This design was run with modified .lib files in place of the original ASAP7 PDK's. Gate delays, capacitances and power were changed (see the excerpt below), so these are not the results of the original ASAP7. The PDK's .lef, .gds and wire RC files are unchanged.

===== src/rtl/sm_subtractor_pipe.sv =====
// Two-stage sign-magnitude subtractor, S = A - B, with valid/ready on both sides.
// Stage 1 captures signs and magnitudes with B negated. Stage 2 adds or subtracts the magnitudes and normalises -0.
module sm_subtractor_pipe #(
    parameter int N = 8
) (
    input  logic         clk,
    input  logic         rst_n,
    input  logic         in_valid,
    output logic         in_ready,
    input  logic [N-1:0] A,
    input  logic [N-1:0] B,
    output logic         out_valid,
    input  logic         out_ready,
    output logic [N-1:0] S,
    output logic         ovf
);

    typedef struct packed {
        logic         sa;
        logic         sb;
        logic         ge;
        logic [N-2:0] ma;
        logic [N-2:0] mb;
    } prep_t;

    prep_t        s1;
    logic [2:1]   vld_pipe;
    logic         in_fire;
    logic         s2_load;
    logic [N-1:0] sum;
    logic [N-2:0] r_mag;
    logic         r_sign;
    logic         r_ovf;

    // Stage 2 frees up whenever it is empty or draining, so stage 1 can always move forward into it.
    assign s2_load   = vld_pipe[1] && (!vld_pipe[2] || out_ready);
    assign in_ready  = !vld_pipe[1] || !vld_pipe[2] || out_ready;
    assign in_fire   = in_valid && in_ready;
    assign out_valid = vld_pipe[2];
    assign sum       = {1'b0, s1.ma} + {1'b0, s1.mb};

    always_comb begin
        r_mag  = '0;
        r_sign = 1'b0;
        r_ovf  = 1'b0;
        if (s1.sa == s1.sb) begin
            r_mag  = sum[N-2:0];
            r_sign = s1.sa;
            r_ovf  = sum[N-1];
        end else if (s1.ge) begin
            r_mag  = s1.ma - s1.mb;
            r_sign = s1.sa;
        end else begin
            r_mag  = s1.mb - s1.ma;
            r_sign = s1.sb;
        end
        // A zero magnitude always gets a positive sign. This also covers -0 inputs and a wrapped overflow result.
        if (r_mag == '0)
            r_sign = 1'b0;
    end

    always_ff @(posedge clk or negedge rst_n) begin
        if (!rst_n) begin
            s1       <= '0;
            vld_pipe <= '0;
            S        <= '0;
            ovf      <= 1'b0;
        end else begin
            if (in_fire)
                s1 <= '{sa: A[N-1], sb: ~B[N-1], ge: (A[N-2:0] >= B[N-2:0]),
                        ma: A[N-2:0], mb: B[N-2:0]};
            if (in_fire)
                vld_pipe[1] <= 1'b1;
            else if (s2_load)
                vld_pipe[1] <= 1'b0;
            if (s2_load)
                vld_pipe[2] <= 1'b1;
            else if (out_ready)
                vld_pipe[2] <= 1'b0;
            if (s2_load) begin
                S   <= {r_sign, r_mag};
                ovf <= r_ovf;
            end
        end
    end

endmodule


===== config.mk =====
export PLATFORM = asap7
export DESIGN_NAME = sm_subtractor_pipe
export DESIGN_NICKNAME = d
export VERILOG_FILES = /design/src/rtl/sm_subtractor_pipe.sv
export SDC_FILE = /design/constraint.sdc
export NUM_CORES = 1
export LEC_CHECK = 0
export BC_NLDM_LIB_FILES = /design/modified/asap7sc7p5t_AO_RVT_FF_nldm_211120.lib /design/modified/asap7sc7p5t_INVBUF_RVT_FF_nldm_220122.lib /design/modified/asap7sc7p5t_OA_RVT_FF_nldm_211120.lib /design/modified/asap7sc7p5t_SIMPLE_RVT_FF_nldm_211120.lib /design/modified/asap7sc7p5t_SEQ_RVT_FF_nldm_220123.lib
export BUFFER_PORTS_ARGS = -buffer_cell BUFx4_ASAP7_75t_R
export CAP_MARGIN = 25
export CORE_MARGIN = 2
export CORE_UTILIZATION = 45
export CORNER = BC
export DETAILED_ROUTE_END_ITERATION = 12
export PLACE_DENSITY = 0.66
export SLEW_MARGIN = 10
export SYNTH_ARGS = -nofsm -noshare
export SYNTH_HDL_FRONTEND = slang
export SYNTH_SLANG_ARGS = --single-unit

===== constraint.sdc =====
# times in ps, capacitances in fF
create_clock -name clk -period 700 [get_ports clk]
set_input_delay 35 -clock clk [delete_from_list [all_inputs] [get_ports clk]]
set_output_delay 35 -clock clk [all_outputs]
set_load 5 [all_outputs]

===== asap7_excerpts/config.mk =====
# Excerpt of asap7/config.mk
# The design's config.mk overrides what is set with ?=.
export DONT_USE_CELLS          = *x1p*_ASAP7* *xp*_ASAP7*
export DONT_USE_CELLS          += SDF* ICG*
export MIN_ROUTING_LAYER       ?= M2
export MIN_CLK_ROUTING_LAYER   ?= M4
export MAX_ROUTING_LAYER       ?= M7

===== asap7_excerpts/tech.lef =====
# Excerpt of asap7/lef/asap7_tech_1x_201209.lef
LAYER M2
  TYPE ROUTING ;
  DIRECTION HORIZONTAL ;
  WIDTH 0.018 ;
  PITCH 0.045 0.036 ;
END M2
LAYER M3
  TYPE ROUTING ;
  DIRECTION VERTICAL ;
  PITCH 0.036 ;
  WIDTH 0.018 ;
END M3
LAYER M4
  TYPE ROUTING ;
  DIRECTION HORIZONTAL ;
  PITCH 0.048 ;
  WIDTH 0.024 ;
END M4
LAYER M5
  TYPE ROUTING ;
  DIRECTION VERTICAL ;
  PITCH 0.048 ;
  WIDTH 0.024 ;
END M5
LAYER M6
  TYPE ROUTING ;
  DIRECTION HORIZONTAL ;
  PITCH 0.064 ;
  WIDTH 0.032 ;
END M6
LAYER M7
  TYPE ROUTING ;
  DIRECTION VERTICAL ;
  PITCH 0.064 ;
  WIDTH 0.032 ;
  TYPE ROUTING ;
  DIRECTION VERTICAL ;
END M7
# Excerpt of asap7/lef/asap7sc7p5t_28_R_1x_220121a.lef
SITE asap7sc7p5t
  CLASS CORE ;
  SIZE 0.054 BY 0.270 ;
END asap7sc7p5t

===== asap7_excerpts/setRC.tcl =====
# Excerpt of asap7/setRC.tcl
# kohm/um and fF/um, for estimates until the routed wires are extracted.
set_layer_rc -layer M2 -resistance 4.62311E-02 -capacitance 1.84542E-01
set_layer_rc -layer M3 -resistance 3.63251E-02 -capacitance 1.53955E-01
set_layer_rc -layer M4 -resistance 2.03083E-02 -capacitance 1.89434E-01
set_layer_rc -layer M5 -resistance 1.93005E-02 -capacitance 1.71593E-01
set_layer_rc -layer M6 -resistance 1.18619E-02 -capacitance 1.76146E-01
set_layer_rc -layer M7 -resistance 1.25311E-02 -capacitance 1.47030E-01
set_wire_rc -signal -resistance 3.23151E-02 -capacitance 1.73323E-01
set_wire_rc -clock -resistance 5.13971E-02 -capacitance 1.44549E-01

===== asap7_excerpts/modified/cells.lib =====
/* Modified .lib (not the original ASAP7 values) */
/* An excerpt, not the whole library; the values are the modified ones that the flow read. Cells:
   for some kinds of gate, the type with the most instances after synthesis of the first run. Some
   cells of the worst setup path after synthesis of the first run are included. Delay tables are
   given for some arcs of that path, cut to the rows and columns near its slews and loads. Of an
   arc's conditions, only those that set its delay on the path are kept. Further tables are
   examples, with their first few index points only. All files have the units and conditions of the
   first. Other cells, attributes and tables are omitted. */
/* /design/modified/asap7sc7p5t_AO_RVT_FF_nldm_211120.lib (modified) */
library (asap7sc7p5t_AO_RVT_FF_nldm_211120) {
  delay_model : table_lookup;
  capacitive_load_unit (1,ff);
  leakage_power_unit : "1pW";
  time_unit : "1ps";
  voltage_unit : "1V";
  input_threshold_pct_fall : 50;
  input_threshold_pct_rise : 50;
  nom_voltage : 0.77;
  output_threshold_pct_fall : 50;
  output_threshold_pct_rise : 50;
  slew_lower_threshold_pct_fall : 10;
  slew_lower_threshold_pct_rise : 10;
  slew_upper_threshold_pct_fall : 90;
  slew_upper_threshold_pct_rise : 90;
  lu_table_template (delay_template_7x7_x1) {
    variable_1 : input_net_transition;
    variable_2 : total_output_net_capacitance;
  }
  power_lut_template (power_template_7x7_x1) {
    variable_1 : input_transition_time;
    variable_2 : total_output_net_capacitance;
  }
  cell (AO21x1_ASAP7_75t_R) {
    area : 0.08748;
    leakage_power () {
      value : 70.533;
    }
    pin (Y) {
      direction : output;
      function : "(A1 * A2) + (B)";
      timing () {
        related_pin : "A1";
        timing_sense : positive_unate;
        timing_type : combinational;
        cell_rise (delay_template_7x7_x1) {
          index_1 ("5, 10");
          index_2 ("0.72, 1.44, 2.88");
          values ( \
            "19.9349, 23.6125, 30.1996", \
            "21.3544, 25.0379, 31.6162" \
          );
        }
      }
      internal_power () {
        related_pin : "B";
        when : "(!A1 * !A2)";
        rise_power (power_template_7x7_x1) {
          index_1 ("5, 10, 20");
          index_2 ("0.72, 1.44");
          values ( \
            "0.179371, 0.187809", \
            "0.170758, 0.177702", \
            "0.165715, 0.172009" \
          );
        }
      }
    }
    pin (A1) {
      direction : input;
      capacitance : 0.601408;
    }
    pin (A2) {
      direction : input;
      capacitance : 0.615148;
    }
    pin (B) {
      direction : input;
      capacitance : 0.615429;
    }
  }
}
/* /design/modified/asap7sc7p5t_INVBUF_RVT_FF_nldm_220122.lib (modified) */
library (asap7sc7p5t_INVBUF_RVT_FF_nldm_211120) {
  lu_table_template (delay_template_7x7_x1) {
    variable_1 : input_net_transition;
    variable_2 : total_output_net_capacitance;
  }
  cell (BUFx2_ASAP7_75t_R) {
    area : 0.0729;
    leakage_power () {
      value : 64.3642;
    }
    pin (Y) {
      direction : output;
      function : "A";
      timing () {
        related_pin : "A";
        timing_sense : positive_unate;
        timing_type : combinational;
        cell_rise (delay_template_7x7_x1) {
          index_1 ("5, 10");
          index_2 ("1.44, 2.88");
          values ( \
            "18.0945, 21.3556", \
            "20.2687, 23.5215" \
          );
        }
      }
    }
    pin (A) {
      direction : input;
      capacitance : 0.675139;
    }
  }
  cell (INVx1_ASAP7_75t_R) {
    area : 0.04374;
    leakage_power () {
      value : 23.8098;
    }
    pin (Y) {
      direction : output;
      function : "!A";
      timing () {
        related_pin : "A";
        timing_sense : negative_unate;
        timing_type : combinational;
        cell_rise (delay_template_7x7_x1) {
          index_1 ("5, 10");
          index_2 ("0.72, 1.44");
          values ( \
            "8.33986, 11.511", \
            "10.7132, 14.2113" \
          );
        }
      }
    }
    pin (A) {
      direction : input;
      capacitance : 0.827296;
    }
  }
}
/* /design/modified/asap7sc7p5t_OA_RVT_FF_nldm_211120.lib (modified) */
library (asap7sc7p5t_OA_RVT_FF_nldm_211120) {
  lu_table_template (delay_template_7x7_x1) {
    variable_1 : input_net_transition;
    variable_2 : total_output_net_capacitance;
  }
  power_lut_template (power_template_7x7_x1) {
    variable_1 : input_transition_time;
    variable_2 : total_output_net_capacitance;
  }
  cell (OA21x2_ASAP7_75t_R) {
    area : 0.10206;
    leakage_power () {
      value : 117.209;
    }
    pin (Y) {
      direction : output;
      function : "(A1 * B) + (A2 * B)";
      internal_power () {
        related_pin : "B";
        when : "(!A1 * A2)";
        rise_power (power_template_7x7_x1) {
          index_1 ("5, 10, 20");
          index_2 ("1.44, 2.88, 5.76");
          values ( \
            "0.187935, 0.196632, 0.206324", \
            "0.182828, 0.190948, 0.201155", \
            "0.178712, 0.184522, 0.188102" \
          );
        }
      }
    }
    pin (A1) {
      direction : input;
      capacitance : 0.537971;
    }
    pin (A2) {
      direction : input;
      capacitance : 0.564186;
    }
    pin (B) {
      direction : input;
      capacitance : 0.553599;
    }
  }
  cell (OA22x2_ASAP7_75t_R) {
    area : 0.1458;
    pin (Y) {
      direction : output;
      function : "(A1 * B1) + (A1 * B2) + (A2 * B1) + (A2 * B2)";
      timing () {
        related_pin : "B1";
        timing_sense : positive_unate;
        timing_type : combinational;
        when : "(A1 * A2 * !B2)";
        cell_fall (delay_template_7x7_x1) {
          index_1 ("5, 10");
          index_2 ("1.44, 2.88");
          values ( \
            "25.1109, 28.4539", \
            "26.6297, 29.9763" \
          );
        }
      }
    }
    pin (A1) {
      direction : input;
      capacitance : 0.531408;
    }
    pin (A2) {
      direction : input;
      capacitance : 0.565144;
    }
    pin (B1) {
      direction : input;
      capacitance : 0.489987;
    }
    pin (B2) {
      direction : input;
      capacitance : 0.537839;
    }
  }
}
/* /design/modified/asap7sc7p5t_SIMPLE_RVT_FF_nldm_211120.lib (modified) */
library (asap7sc7p5t_SIMPLE_RVT_FF_nldm_250407) {
  lu_table_template (delay_template_7x7) {
    variable_1 : input_net_transition;
    variable_2 : total_output_net_capacitance;
  }
  cell (AND3x1_ASAP7_75t_R) {
    area : 0.08748;
    cell_leakage_power : 45.1376;
    leakage_power () {
      value : 45.1376;
    }
    pin (Y) {
      direction : output;
      function : "(A * B * C)";
      timing () {
        related_pin : "A";
        timing_sense : positive_unate;
        timing_type : combinational;
        cell_rise (delay_template_7x7) {
          index_1 ("5, 10, 20");
          index_2 ("0.72, 1.44, 2.88");
          values ( \
            "15.7137, 18.2676, 22.6285", \
            "16.9664, 19.5061, 23.8603", \
            "19.4497, 22.0027, 26.3705" \
          );
        }
      }
    }
    pin (A) {
      direction : input;
      capacitance : 0.594523;
    }
    pin (B) {
      direction : input;
      capacitance : 0.557327;
    }
    pin (C) {
      direction : input;
      capacitance : 0.587329;
    }
  }
  cell (MAJx2_ASAP7_75t_R) {
    area : 0.13122;
    cell_leakage_power : 140.326;
    leakage_power () {
      value : 140.326;
    }
    pin (Y) {
      direction : output;
      function : "(A * B) + (A * C) + (B * C)";
      timing () {
        related_pin : "A";
        timing_sense : positive_unate;
        timing_type : combinational;
        cell_rise (delay_template_7x7) {
          index_1 ("5, 10");
          index_2 ("1.44, 2.88");
          values ( \
            "19.4251, 22.4305", \
            "21.1134, 24.1141" \
          );
        }
      }
    }
    pin (A) {
      direction : input;
      capacitance : 0.706295;
    }
    pin (B) {
      direction : input;
      capacitance : 1.33825;
    }
    pin (C) {
      direction : input;
      capacitance : 1.15245;
    }
  }
  cell (NAND2x1_ASAP7_75t_R) {
    area : 0.08748;
    cell_leakage_power : 46.7346;
    leakage_power () {
      value : 46.7346;
    }
    pin (Y) {
      direction : output;
      function : "(!A) + (!B)";
      timing () {
        related_pin : "A";
        timing_sense : negative_unate;
        timing_type : combinational;
        cell_rise (delay_template_7x7) {
          index_1 ("5, 10");
          index_2 ("0.72, 1.44, 2.88");
          values ( \
            "11.012, 13.8552, 19.382", \
            "13.3395, 16.1996, 21.7641" \
          );
        }
      }
    }
    pin (A) {
      direction : input;
      capacitance : 0.960292;
    }
    pin (B) {
      direction : input;
      capacitance : 0.961689;
    }
  }
  cell (NOR2x1_ASAP7_75t_R) {
    area : 0.08748;
    cell_leakage_power : 44.9554;
    leakage_power () {
      value : 44.9554;
    }
    pin (Y) {
      direction : output;
      function : "(!A * !B)";
      timing () {
        related_pin : "A";
        timing_sense : negative_unate;
        timing_type : combinational;
        cell_rise (delay_template_7x7) {
          index_1 ("5, 10");
          index_2 ("0.72, 1.44");
          values ( \
            "7.20765, 9.21438", \
            "8.5023, 10.5731" \
          );
        }
      }
    }
    pin (A) {
      direction : input;
      capacitance : 1.1657;
    }
    pin (B) {
      direction : input;
      capacitance : 1.18148;
    }
  }
  cell (OR3x1_ASAP7_75t_R) {
    area : 0.08748;
    cell_leakage_power : 60.4296;
    leakage_power () {
      value : 60.4296;
    }
    pin (Y) {
      direction : output;
      function : "(A) + (B) + (C)";
    }
    pin (A) {
      direction : input;
      capacitance : 0.640621;
    }
    pin (B) {
      direction : input;
      capacitance : 0.600923;
    }
    pin (C) {
      direction : input;
      capacitance : 0.633343;
    }
  }
  cell (OR4x1_ASAP7_75t_R) {
    area : 0.10206;
    pin (Y) {
      direction : output;
      function : "(A) + (B) + (C) + (D)";
      timing () {
        related_pin : "C";
        timing_sense : positive_unate;
        timing_type : combinational;
        cell_fall (delay_template_7x7) {
          index_1 ("10, 20, 40");
          index_2 ("0.72, 1.44, 2.88");
          values ( \
            "33.4167, 37.1178, 43.1933", \
            "35.6961, 39.3926, 45.4685", \
            "39.5341, 43.3703, 49.5223" \
          );
        }
      }
      timing () {
        related_pin : "D";
        timing_sense : positive_unate;
        timing_type : combinational;
        cell_fall (delay_template_7x7) {
          index_1 ("10, 20");
          index_2 ("0.72, 1.44");
          values ( \
            "33.8914, 37.6009", \
            "35.8344, 39.5541" \
          );
        }
      }
    }
    pin (A) {
      direction : input;
      capacitance : 0.643791;
    }
    pin (B) {
      direction : input;
      capacitance : 0.601372;
    }
    pin (C) {
      direction : input;
      capacitance : 0.600087;
    }
    pin (D) {
      direction : input;
      capacitance : 0.617834;
    }
  }
  cell (TIEHIx1_ASAP7_75t_R) {
    area : 0.04374;
    cell_leakage_power : 1.18484;
    leakage_power () {
      value : 1.18484;
    }
    pin (H) {
      direction : output;
      function : "1";
    }
  }
  cell (XNOR2x1_ASAP7_75t_R) {
    area : 0.17496;
    pin (Y) {
      direction : output;
      function : "(A * B) + (!A * !B)";
      timing () {
        related_pin : "A";
        timing_sense : positive_unate;
        timing_type : combinational;
        when : "B";
        cell_fall (delay_template_7x7) {
          index_1 ("40, 80");
          index_2 ("2.88, 5.76, 11.52");
          values ( \
            "48.9648, 59.9468, 81.604", \
            "59.4148, 70.6622, 92.3637" \
          );
        }
      }
    }
    pin (A) {
      direction : input;
      capacitance : 2.10153;
    }
    pin (B) {
      direction : input;
      capacitance : 2.12405;
    }
  }
  cell (XOR2x2_ASAP7_75t_R) {
    area : 0.16038;
    cell_leakage_power : 217.654;
    leakage_power () {
      value : 217.654;
    }
    pin (Y) {
      direction : output;
      function : "(A * !B) + (!A * B)";
      timing () {
        related_pin : "B";
        timing_sense : positive_unate;
        timing_type : combinational;
        when : "!A";
        cell_fall (delay_template_7x7) {
          index_1 ("10, 20");
          index_2 ("1.44, 2.88, 5.76");
          values ( \
            "37.7316, 42.5995, 50.6082", \
            "42.1338, 46.9977, 55.0066" \
          );
        }
      }
    }
    pin (A) {
      direction : input;
      capacitance : 1.24478;
    }
    pin (B) {
      direction : input;
      capacitance : 1.35217;
    }
  }
}
/* /design/modified/asap7sc7p5t_SEQ_RVT_FF_nldm_220123.lib (modified) */
library (asap7sc7p5t_SEQ_RVT_FF_nldm_220123) {
  lu_table_template (delay_template_7x7) {
    variable_1 : input_net_transition;
    variable_2 : total_output_net_capacitance;
  }
  power_lut_template (passive_power_template_7x1) {
    variable_1 : input_transition_time;
  }
  cell (DFFASRHQNx1_ASAP7_75t_R) {
    area : 0.37908;
    leakage_power () {
      value : 123.936;
    }
    pin (QN) {
      direction : output;
      function : "IQN";
      timing () {
        related_pin : "CLK";
        timing_sense : non_unate;
        timing_type : rising_edge;
        cell_fall (delay_template_7x7) {
          index_1 ("5, 10");
          index_2 ("2.88, 5.76");
          values ( \
            "53.3025, 64.2845", \
            "55.0557, 66.0344" \
          );
        }
      }
    }
    pin (CLK) {
      direction : input;
      capacitance : 0.618877;
      internal_power () {
        when : "(!D * !RESETN * !SETN * !QN)";
        rise_power (passive_power_template_7x1) {
          index_1 ("5, 10, 20");
          values ( \
            "0.41478, 0.408778, 0.402965" \
          );
        }
      }
    }
    pin (D) {
      direction : input;
      capacitance : 0.766818;
    }
    pin (RESETN) {
      direction : input;
      capacitance : 0.987578;
    }
    pin (SETN) {
      direction : input;
      capacitance : 1.43229;
    }
    ff (IQN,IQNN) {
      clear : "!SETN";
      clocked_on : "CLK";
      next_state : "!D";
      preset : "!RESETN";
    }
  }
}

(results with the modified .lib)
---- After elaboration in Yosys (flattened, before gate mapping) ----
Cells that the tools add are included.
storage, ports and cells
  output and inout bits ................... 11
  memory bits (read-only) ................. 0
  latch bits .............................. 0
  memory bits (writable) .................. 0
  word-level logic and storage cells ...... 35
  register bits after elaboration ......... 28
  input bits .............................. 20
  memories ................................ 0
cells by class
  $mul .................................... 0
  $lt $le $gt $ge ......................... 1
  eq/ne operators ......................... 1
  bitwise logic cells ..................... 1
  reductions and logical operators ........ 10
  mux-type cells .......................... 10
  divide/modulo/power cells ............... 0
  add/subtract/negate cells ............... 3
  shifts and indexed selects .............. 0
operators by type and width
  operator           count
  $mux 7             2
  $sub 7x7->7        2
  $add 7x7->8        1
  $mux 1             8
  $ge 7x7->1         1
  $logic_not 7->1    1
  $reduce_bool 2->1  2
  $logic_or 1x1->1   3
  $logic_and 1x1->1  2
  $logic_not 1->1    2
  $eq 1x1->1         1
  $not 1->1          1

---- Longest topological paths before layout ----
Gate-level depths: netlist of the first run.
  depth in word-level cells ............... 5
  depth in mapped cells ................... 9
  mapped depth without buffers ............ 8

---- Worst setup path before layout of the first run ----
OpenSTA, ideal clock, no wires.
  path kind ............................... reg2reg
  start point ............................. reg s1[15] (netlist name)
  end point ............................... reg S[7]
  arrival time ............................ 326.2 ps
  setup time .............................. 6.7 ps
  period minus slack after synthesis ...... 332.9 ps
  required time ........................... 693.3 ps
  path slack .............................. 367.1 ps
  cell stages (with the launch flop) ...... 9
  buffers on the path ..................... 0
  cell sequence ........................... DFFASRHQNx1 > XNOR2x1 > OR3x1 > OA21x2 > OA22x2 > XOR2x2 > OR4x1 > OR4x1 > OA21x2
between the ends
  word-level cells in the longest chain between the ends .. 4
  elaborated cells between the ends (all ways) .. 6
  those cells by class .................... eq/ne: 1; mux: 4; reduce/logical: 1
ends and longest elaborated chain
  what                    line  source
  start, declared         26    prep_t s1;
  start signal, assigned  70    s1 <= '{sa: A[N-1], sb: ~B[N-1], ge: (A[N-2:0] >= B[N-2:0]),
  $eq 1x1->1              46    if (s1.sa == s1.sb) begin
  $mux 7                  46
  $logic_not 7->1         58    if (r_mag == '0)
  $mux 1 *                58
  end signal, assigned    81    S <= {r_sign, r_mag};
  end, declared           14    output logic [N-1:0] S,
Mark *: on every way between the ends. The rest lies on a longest branch, timed or not.
A chain may end at the register's enable or synchronous reset.

---- Worst setup path in the final report of the first run ----
  start point ............................. reg s1[7] (netlist name)
  end point ............................... reg S[7]
between the ends
  word-level cells in the longest chain between the ends .. 5
  elaborated cells between the ends (all ways) .. 7
  those cells by class .................... add/sub: 3; mux: 3; reduce/logical: 1
ends and longest elaborated chain
  what                                   line    source
  $sub 7x7->7, on equally long branches  54, 51
  $mux 7                                 50      end else if (s1.ge) begin
  $mux 7 *                               46
  $logic_not 7->1 *                      58
  $mux 1 *                               58
Marks and branches as above.

---- The excerpt's cells in the synthesized netlist of the first run ----
cells by type
  library cell                   count  area (sq um)
  INVx1                          32     1.400
  AO21x1                         30     2.624
  DFFASRHQNx1                    28     10.614
  AND3x1                         15     1.312
  OA21x2                         14     1.429
  NAND2x1                        10     0.875
  OR3x1                          9      0.787
  XOR2x2                         6      0.962
  MAJx2                          6      0.787
  NOR2x1                         6      0.525
  BUFx2                          6      0.437
  OA22x2                         5      0.729
  XNOR2x1                        4      0.700
  OR4x1                          3      0.306
  TIEHIx1                        1      0.044
  types not in the excerpt (18)  47     6.007
  all cells                      222    29.539

---- Slew, load and delay along the worst setup path after synthesis of the first run ----
OpenSTA, ideal clock, no wires.
launch
  path kind ............................... reg2reg
  launch clock arrival .................... 0.0 ps
arc by arc
  library cell  pins       edges         input slew (ps)  load capacitance (fF)  cell delay (ps)
  DFFASRHQNx1   CLK -> QN  rise -> fall  0.0              5.51                   61.6
  XNOR2x1       A -> Y     fall -> fall  44.8             5.04                   58.5
  OR3x1         C -> Y     fall -> fall  58.4             0.55                   33.6
  OA21x2        B -> Y     fall -> fall  11.0             0.49                   17.4
  OA22x2        B1 -> Y    fall -> fall  9.0              1.34                   26.1
  XOR2x2        B -> Y     fall -> fall  12.7             1.16                   38.0
  OR4x1         C -> Y     fall -> fall  14.9             0.62                   34.0
  OR4x1         D -> Y     fall -> fall  12.3             0.56                   33.5
  OA21x2        A2 -> Y    fall -> fall  11.8             0.76                   23.5
at the end point
  arrival time ............................ 326.2 ps
  required time ........................... 693.3 ps
  path slack .............................. 367.1 ps

(results with the modified .lib)
==> results of run 1 <==
-- worst paths after layout --
| path | end | slack (ps) | depth (start not counted) |
|---|---|---|---|
| max | S[7]$_DFFE_PN0P_ | 329 | 8 |
| min | vld_pipe[2]$_DFFE_PN0P_ | 4 | 3 |
| max reg2reg | S[7]$_DFFE_PN0P_ | 329 | 8 |
| min reg2reg | ovf$_DFFE_PN0P_ | 46 | 1 |
| max in group asynchronous | S[1]$_DFFE_PN0P_ | 654 | 3 |
| min in group asynchronous | s1[6]$_DFFE_PN0P_ | 17 | 3 |
-- state kept, by name, summed over array words and instances, names as in the netlist --
| register | cells |
|---|---|
| vld_pipe | 2 |
| s1 | 17 |
| ovf | 1 |
| S | 8 |
-- logic make-up after synthesis --
family          share of synthesized area (%)
xor+xnor                                8.342
flops                                   35.93
simple gates                            16.54
other cells                            0.1481
buf+inv                                 7.996
fa+ha+maj                               2.665
compound gates                          28.38
-- critical path, delay by kind of cell (launching register included) --
family | cells | cell delay [ps]
XOR/XNOR | 1 | 34
flip-flops | 1 | 86
AO/OA/AOI/OAI | 7 | 235
-- power breakdown --
group          internal (W)   total, W  switching, W
sequential        0.0000881   0.000106     0.0000181
combinational     0.0000910   0.000155     0.0000641
clock            0.00000882  0.0000300     0.0000212
-- layout make-up --
type / instances / area share, %
clock buffers: 4 / 0.9473
inverters: 34 / 4.283
multi-input cells: 150 / 46.66
flip-flops and latches: 28 / 29.98
well taps: 58 / 4.778
tie cells: 28 / 3.460
repair buffers: 36 / 9.885
-- layer usage --
| metal | up-vias | share of wire, % | GRT usage (%) |
|---|---|---|---|
| M1 | 847 | - | - |
| M2 | 1167 | 42 | 9.945 |
| M3 | 71 | 48 | 8.693 |
| M4 | 17 | 6.6 | 1.342 |
| M5 | 0 | 3.2 | 1.653 |
| M6 | 0 | 0 | 0 |
| M7 | - | 0 | 0 |
-- stage by stage --
| stage | instances | cell area [sq um] | total power (W) |
|---|---|---|---|
| finish | 338 | 35.40 | 0.0002914 |
| CTS | 335 | 35.18 | 0.0002930 |
| detailed placement | 328 | 34.63 | 0.0002632 |
| global placement | 328 | 34.63 | 0.0002625 |
| global route | 338 | 35.40 | 0.0003019 |
| floorplan | 249 | 30.72 | 0.0002363 |
-- cell usage in the layout, fill, tap and decap left out, drive strengths merged --
| master | count |
|---|---|
| BUF | 40 |
| INV | 34 |
| AO21 | 30 |
| DFFASRHQN | 28 |
| TIEHI | 28 |
| AND3 | 15 |
| OA21 | 14 |
| NAND2 | 10 |
| OR3 | 9 |
| OA211 | 9 |
| XNOR2 | 9 |
| AND2 | 7 |
| NOR2 | 6 |
| MAJ | 6 |
| XOR2 | 6 |
| OA22 | 5 |
| OR2 | 3 |
| OR4 | 3 |
| OAI21 | 3 |
| AO221 | 3 |
| AO22 | 3 |
| AO31 | 2 |
| AND4 | 2 |
| OA31 | 2 |
| OA222 | 1 |
| AOI21 | 1 |
| OAI22 | 1 |
-- timing repair --
item	4_1_cts	5_1_grt
hold buffers	3	3
setup buffers	0	0
hold endpoints to repair	30	6
==> results.toml, run 1 <==
[outcome]
status = "finished clean"

[layout]
drive_gt1_share_pct = 37.14
n_fill_cell = 366
syn2layout_area_growth_pct = 19.84
multiInputGateArea_sq_um = 16.52
antenna_cells = 0
fin_util_pct = 56.19
register_area_sq_um = 10.61
finish.net_count = 301

[logic_synthesis]
synthTopCellsByArea = "DFFASRHQNx1, AO21x1, OA21x2"
ys_warn_count = 1
synth_most_common_cell = "INVx1"
async_reset_ff_share_pct = 100.0
yosysTopAreaCell = "DFFASRHQNx1"
ys_seq_area_share_pct = 35.93
yosys-top-cells-count = "INVx1, AO21x1, DFFASRHQNx1, AND3x1, OA21x2"
ys_seq_elements = 28
synth_top_area_share_pct = 35.93
synthFlopType = "DFFASRHQNx1"
syn_avg_cell_area_sq_um = 0.1331
ys_types = 33
syn_inst = 222
syn_area_sq_um = 29.54

[critical_path]
slowest_delay_ps = 86
required_ps = 745
crit_chain = "OA31x2, AO221x1, AO221x1, AO21x1, OA21x2, OA21x2, XNOR2x1, OA21x2"
cp-start-kind = "flop"
cp.arrival_ps = 416
path_max_fanout = 9
crit_path_start = "s1[7]$_DFFE_PN0P_"
r2r_start = "s1[7]$_DFFE_PN0P_"
crit_slowest_cell = "DFFASRHQNx1"
crit_top_cell = "OA21x2"
worstSetupEndpointType = "flop"
crit_type = "reg2reg"

[timing]
worst_slack_ps = 329.0
fmax_mhz = 2696
slew_viol_final = 0
worstMarginPinSlew_ps = 118.2
skew_ps = 6.798
hold_viol = 0
min_period_over_period_pct = 52.99
rsz0062_at_grt = "false"
tns_ps = 0
setup_viol = 0
fin_crit_ps = 371.0
holdWs_ps = 4.233
slew_headroom_pct = 63.07

[clocking]
clk_latency_ps = 60
clk_path_buf_depth = 2
htreeDepth = 1
cts_tree = "done"
ctsResizeCount = 0
cts.clk_slew.worst_paths_ps = 54
cts_buffers = 3
cts.sink_count = 28
cts-root-buf = "BUFx2"

[routing]
wl_m3_um = 254
vias = 2102
m2_length_um = 223
viasPerCell = 6.219
route.detailed.drc = 0
drt_first_pass_iters = 2
wire_per_inst_um = 1.571
drt_wl_total_um = 531
ant_nets = 0
dr_wl_m4_um = 35
drt_iter0_drc = 46

[global_route]
grt_first_pass_wirelength_um = 880
grt_use_total_pct = 4.448
grt-ovfl-total = 0
grt_max_degree = 29
grt_pass1_vias = 1964

[floorplan]
die-area_sq_um = 146.4
design.core.area_sq_um = 63.00
die_w_um = 12.10
start_util_pct = 46.89
die_h_um = 12.10
rows = 29
io-pin-count = 31

[worst_hold_path]
min_from = "out_ready"
hold_path.class = "in2reg"

[place]
gp_congestion = 0.5461
place_hpwl_um = 428
place.port_buffers = 30
dpl_worst_slack_ps = 340.3

[pwr]
pwr_density_cell_nw_per_um2 = 8232
p_leak_nw = 15.96
irDropWorstVdd_mv = 1.562

[flow_run]
max_cap_viol_count = 0
Note: power is estimated with default switching activity, not from simulation.
==> run 2: changes to the inputs <==
Settings changed: ABC_AREA from default to 1, PLACE_DENSITY 0.66 to 0.68.
Clock period 700 ps to 335 ps, I/O delays scaled along.
(results with the modified .lib)
==> run 2 against run 1 <==
Sequential power rose by 94%. Power rose by 110%. Die area rose by 12%. Routed wire length rose by 18%. First-iteration DRC count fell by 15%. Critical path depth rose by 4. Largest power group unchanged. Highest routed layer unchanged. Largest cell class unchanged. Sequential cell count did not move. Critical endpoint unchanged.
==> results.toml, run 2 <==
[logic_synthesis]
async_reset_ff_share_pct = 100.0
ys_warn_count = 1
synthFlopType = "DFFASRHQNx1"
synth_top_area_share_pct = 30.37
syn_area_sq_um = 34.95
yosys-top-cells-count = "NOR2x1, INVx1, OAI21x1, DFFASRHQNx1, AO21x1"
syn_inst = 292
syn_avg_cell_area_sq_um = 0.1197
synth_most_common_cell = "NOR2x1"
ys_seq_area_share_pct = 30.37
ys_types = 32
ys_seq_elements = 28
synthTopCellsByArea = "DFFASRHQNx1, NOR2x1, OAI21x1"
yosysTopAreaCell = "DFFASRHQNx1"

[pwr]
power.share.clock_pct = 9.6
p_leak_nw = 17.43
irDropWorstVdd_mv = 3.338
pwr_density_cell_nw_per_um2 = 14410
pwr-share-seq_pct = 33.0
intPower_w = 0.0003510
combPwrFrac_pct = 57.4
swShare_pct = 43.90
p_switching_w = 0.0002746

[critical_path]
crit_type = "reg2reg"
crit_path_start = "s1[16]$_DFFE_PN0P_"
cp.arrival_ps = 372
timing.reg2reg.setup_slack_ps = 14
path_max_fanout = 8
r2r_start = "s1[16]$_DFFE_PN0P_"
worstSetupEndpointType = "flop"
rr_worst_depth = 12
cp-start-kind = "flop"
required_ps = 387
r2r-end = "S[7]$_DFFE_PN0P_"

[timing]
worstMarginPinSlew_ps = 146.2
min_period_over_period_pct = 95.72
slew_viol_final = 0
tns_ps = 0
slew_headroom_pct = 54.31
fin_crit_ps = 320.7
fmax_mhz = 3119
hold_viol = 0
worst_slack_ps = 14.35
skew_ps = 7.493
setup_viol = 0
rsz0062_at_grt = "false"

[layout]
drive_gt1_share_pct = 28.72
stdcell_area_sq_um = 43.40
antenna_cells = 0
largest_register_ff_count = 17
finish.net_count = 404
final_cell_mix = "NOR2x1, INVx1, BUFx2, BUFx4, OAI21x1"
fin_util_pct = 57.43
mostFrequentLayoutCell = "NOR2x1"
syn2layout_area_growth_pct = 24.20
top_register = "s1"
reg_top3 = "s1: 17 flops, S: 8 flops, vld_pipe: 2 flops"

[global_route]
grt_pass1_vias = 2507
grt_first_pass_wirelength_um = 1095
grt_use_total_pct = 4.849
grt_max_degree = 29
grt-ovfl-total = 0

[floorplan]
start_util_pct = 46.24
design.core.area_sq_um = 75.58
rows = 32
io-pin-count = 31
die_h_um = 12.81
die-area_sq_um = 164.1
die_w_um = 12.81

[clocking]
cts.clk_slew.worst_paths_ps = 61
cts_setup_buffers = 0
cts-root-buf = "BUFx2"
ctsResizeCount = 0
cts_buffers = 3
htreeDepth = 1
cts.sink_count = 28
cts_tree = "done"
postCtsHoldBufs = 33
clk_latency_ps = 62
clk_path_buf_depth = 2

[worst_hold_path]
hold_path.class = "in2reg"
min_path_cells = 3
min_from = "B[5]"
hold_end = "s1[5]$_DFFE_PN0P_"

[outcome]
status = "finished clean"

[place]
dpl_worst_slack_ps = 20.42
place_area_sq_um = 40.71
place.port_buffers = 30
place_hpwl_um = 520.5
gp_congestion = 0.5835

[routing]
drt_first_pass_iters = 4
wire_per_inst_um = 1.396
viasPerCell = 5.682
drt_wl_total_um = 624
drt_iter0_drc = 39
route.detailed.drc = 0
ant_nets = 0
vias = 2540

[flow_run]
max_cap_viol_count = 0
run 2: cell types whose count changed in the layout (fill, tap and decap cells not counted), sizes merged, moves of 11 or more:
| cell | delta |
|---|---|
| NOR2 | +65 |
| BUF | +30 |
| OAI21 | +26 |
| INV | +16 |
| NAND2 | +13 |
| NOR3 | +11 |
run 2: power by group through the flow:
stage	Clock, W	Combinational [W]	Sequential (W)
6_report	0.0000603	0.000359	0.000206
5_1_grt	0.0000641	0.000377	0.000209
3_3_place_gp	0	0.000351	0.000209
4_1_cts	0.0000618	0.000362	0.000207
2_1_floorplan	0	0.000302	0.000201
3_5_place_dp	0	0.000353	0.000209
run 2: worst max-delay path by stage:
| stage | end | slack [ps] | depth (start not counted) |
|---|---|---|---|
| finish | S[7]$_DFFE_PN0P_ | 14 | 12 |
| global route | S[7]$_DFFE_PN0P_ | 0.6 | 12 |
| CTS | S[7]$_DFFE_PN0P_ | 13 | 12 |
| detailed placement | S[7]$_DFFE_PN0P_ | 20 | 12 |
| global placement | S[7]$_DFFE_PN0P_ | 26 | 12 |
| floorplan | S[7]$_DFFE_PN0P_ | 45 | 12 |
run 2: final cells by class:
cell class / count / area, sq um
clock buffers: 3 / 0.2187
clock inverters: 1 / 0.07290
fillers: 435 / 32.18
inverters: 49 / 2.391
multi-input cells: 207 / 21.20
flip-flops and latches: 28 / 10.61
well taps: 64 / 1.866
tie cells: 28 / 1.225
repair buffers: 67 / 5.817
run 2: critical path, cell delays in order, from the launching register on:
cell and delay (ps):
DFFASRHQNx1 72, AND2x2 25, NOR2x1 30, INVx2 42, OAI21x1 28, NOR2x1 16, OAI21x1 17, NOR3x1 16
NAND2x1 16, NOR2x1 11, NAND2x1 14, NOR2x1 10, OAI21x1 13
run 2: cells by family (layout without fill, tap and decap cells):
logic type | Yosys count | count (layout) | share of synthesized area, %
other | 1 | 28 | 0.1252
AOI/OAI and AO/OA | 76 | 76 | 23.74
and+or+nand+nor | 130 | 130 | 36.55
adders and majority gates | 1 | 1 | 0.3755
DFF | 28 | 28 | 30.37
buffers and inverters | 56 | 120 | 8.844
run 2: routing by layer:
layer  up-vias  GRT usage, %  routed length (um)
M1        1084             -                   -
M2        1352         10.70                 244
M3          88         9.879                 306
M4          16         1.570                  56
M5           0         1.312                  17
M6           0             0                   0
M7           -             0                   0
run 2: through the flow:
step / hold WS (ps) / instances / power (W)
floorplan: -2.520 / 319 / 0.0005035
global placement: 37.82 / 410 / 0.0005599
global route: 0.1976 / 447 / 0.0006506
finish: 1.120 / 447 / 0.0006256
detailed placement: 38.45 / 410 / 0.0005625
CTS: 0.1549 / 447 / 0.0006305
==> run 3: changes to the inputs <==
Settings changed: CORE_UTILIZATION 45 to 50, PLACE_DENSITY 0.68 to 0.74, SKIP_LAST_GASP from default to 1.
(results with the modified .lib)
==> run 3 against run 2 <==
Critical endpoint unchanged. Routed wire length is 2.6% lower. Sequential cell count stayed put. Clock power is 7.3% higher. Die area is 6.9% lower.
==> results.toml, run 3 (synthesis gave the netlist of run 2 again) <==
[global_route]
grt_first_pass_wirelength_um = 1049
grt.busiest_layer = "M2"
use_m4_pct = 1.832
grt_max_degree = 29
gr-usage-m3_pct = 10.68
grt_pass1_vias = 2428
grt_use_total_pct = 5.055
use_m2_pct = 10.79
grt-ovfl-total = 0

[routing]
vias = 2524
drt_iter0_drc = 29
ant_nets = 0
drt_wl_total_um = 608
viasPerCell = 5.710
drt_first_pass_iters = 2
route.detailed.drc = 0
wire_per_inst_um = 1.376

[layout]
fin_util_pct = 64.71
reg_top3 = "s1: 17 flops, S: 8 flops, vld_pipe: 2 flops"
finish.net_count = 403
syn2layout_area_growth_pct = 23.91
top_register = "s1"
largest_register_ff_count = 17
stdcell_area_sq_um = 43.30
antenna_cells = 0
drive_gt1_share_pct = 28.53
final_cells = 442
mostFrequentLayoutCell = "NOR2x1"
final_cell_mix = "NOR2x1, INVx1, BUFx2, BUFx4, OAI21x1"

[pwr]
pwr-share-seq_pct = 32.8
swShare_pct = 43.44
intPower_w = 0.0003554
combPwrFrac_pct = 56.9
pwr_density_cell_nw_per_um2 = 14510
power.share.clock_pct = 10.3
irDropWorstVdd_mv = 3.309
p_switching_w = 0.0002730
p_leak_nw = 17.45

[clocking]
clk_latency_ps = 61
htreeDepth = 1
cts.sink_count = 28
cts.clk_slew.worst_paths_ps = 59
ctsResizeCount = 0
cts_tree = "done"
cts_buffers = 3
cts-root-buf = "BUFx2"
clk_path_buf_depth = 2

[timing]
worstMarginPinSlew_ps = 151.6
fin_crit_ps = 319.2
holdWs_ps = 1.401
fmax_mhz = 3133
tns_ps = 0
slew_viol_final = 0
setup_viol = 0
min_period_over_period_pct = 95.28
slew_headroom_pct = 52.64
hold_viol = 0
skew_ps = 5.881
rsz0062_at_grt = "false"

[place]
dp.cells = 405
gp_congestion = 0.5529
place_area_sq_um = 40.56
place.port_buffers = 30
place_hpwl_um = 491.3

[floorplan]
die_w_um = 12.36
start_util_pct = 52.22
die-area_sq_um = 152.8
die_h_um = 12.36
io-pin-count = 31
rows = 30
design.core.area_sq_um = 66.92

[critical_path]
crit_chain = "INVx4, NOR2x1, NAND2x1, OAI21x1, OAI21x1, AND3x1, NOR3x1, NOR2x1, NOR2x1, NAND2x1, NOR2x1, OAI21x1"
path_max_fanout = 5
rr_worst_depth = 12
crit_type = "reg2reg"
worstSetupEndpointType = "flop"
crit_slowest_cell = "DFFASRHQNx1"
cp.arrival_ps = 364
crit_top_cell = "NOR2x1"
r2r_start = "s1[1]$_DFFE_PN0P_"
r2r-end = "S[7]$_DFFE_PN0P_"
required_ps = 380
slowest_delay_ps = 86
cp-start-kind = "flop"
timing.reg2reg.setup_slack_ps = 16

[worst_hold_path]
hold_path.class = "in2reg"
min_path_cells = 3
hold_end = "s1[12]$_DFFE_PN0P_"
min_from = "A[5]"

[flow_run]
max_cap_viol_count = 0

[outcome]
status = "finished clean"
## run 3: area by class of cell
cell class	instances	area, sq um
Tie cell	28	1.225
Multi-Input combinational cell	207	21.20
Inverter	49	2.391
Fill cell	404	23.62
Sequential cell	28	10.61
Timing Repair Buffer	66	5.788
Tap cell	60	1.750
Clock buffer	4	0.3353
## run 3: worst max-delay path, delay by kind of cell, from the launching register on
family,cells,cell delay (ps)
buffers and inverters,1,27
AOI/OAI and AO/OA,3,59
and+or+nand+nor,8,129
DFF,1,86
## run 3: routing by layer
metal / routed length (um) / share of wire, %
M2: 244 / 40
M3: 299 / 49
M4: 49 / 8.1
M5: 14 / 2.3
M6: 0 / 0
M7: 0 / 0
## run 3: worst max-delay path by stage
stage	startpoint	to	cells after the start
final	s1[1]$_DFFE_PN0P_	S[7]$_DFFE_PN0P_	12
after global routing	s1[1]$_DFFE_PN0P_	S[7]$_DFFE_PN0P_	12
after CTS	s1[1]$_DFFE_PN0P_	S[7]$_DFFE_PN0P_	12
after detailed placement	s1[14]$_DFFE_PN0P_	S[7]$_DFFE_PN0P_	12
after global placement	s1[14]$_DFFE_PN0P_	S[7]$_DFFE_PN0P_	12
after floorplan	s1[1]$_DFFE_PN0P_	S[7]$_DFFE_PN0P_	12
## run 3: power groups by stage
stage | combinational, W | clock, W | sequential (W)
3_5_place_dp | 0.000351 | 0 | 0.000209
5_1_grt | 0.000375 | 0.0000687 | 0.000209
3_3_place_gp | 0.000349 | 0 | 0.000209
6_report | 0.000357 | 0.0000647 | 0.000206
2_1_floorplan | 0.000302 | 0 | 0.000201
4_1_cts | 0.000359 | 0.0000653 | 0.000207
## run 3: timing repair
action / 4_1_cts / 5_1_grt
endpoints found under the setup margin: 0 / 0
hold buffers: 30 / 3
hold endpoints to repair: 46 / 3
setup buffers: 0 / 0
## run 3: per-stage QoR
step	setup slack, ps	power [W]
6_report	15.82	0.0006284
5_1_grt	1.981	0.0006523
4_1_cts	16.47	0.0006307
3_5_place_dp	27.23	0.0005602
3_3_place_gp	25.74	0.0005575
2_1_floorplan	45.32	0.0005035
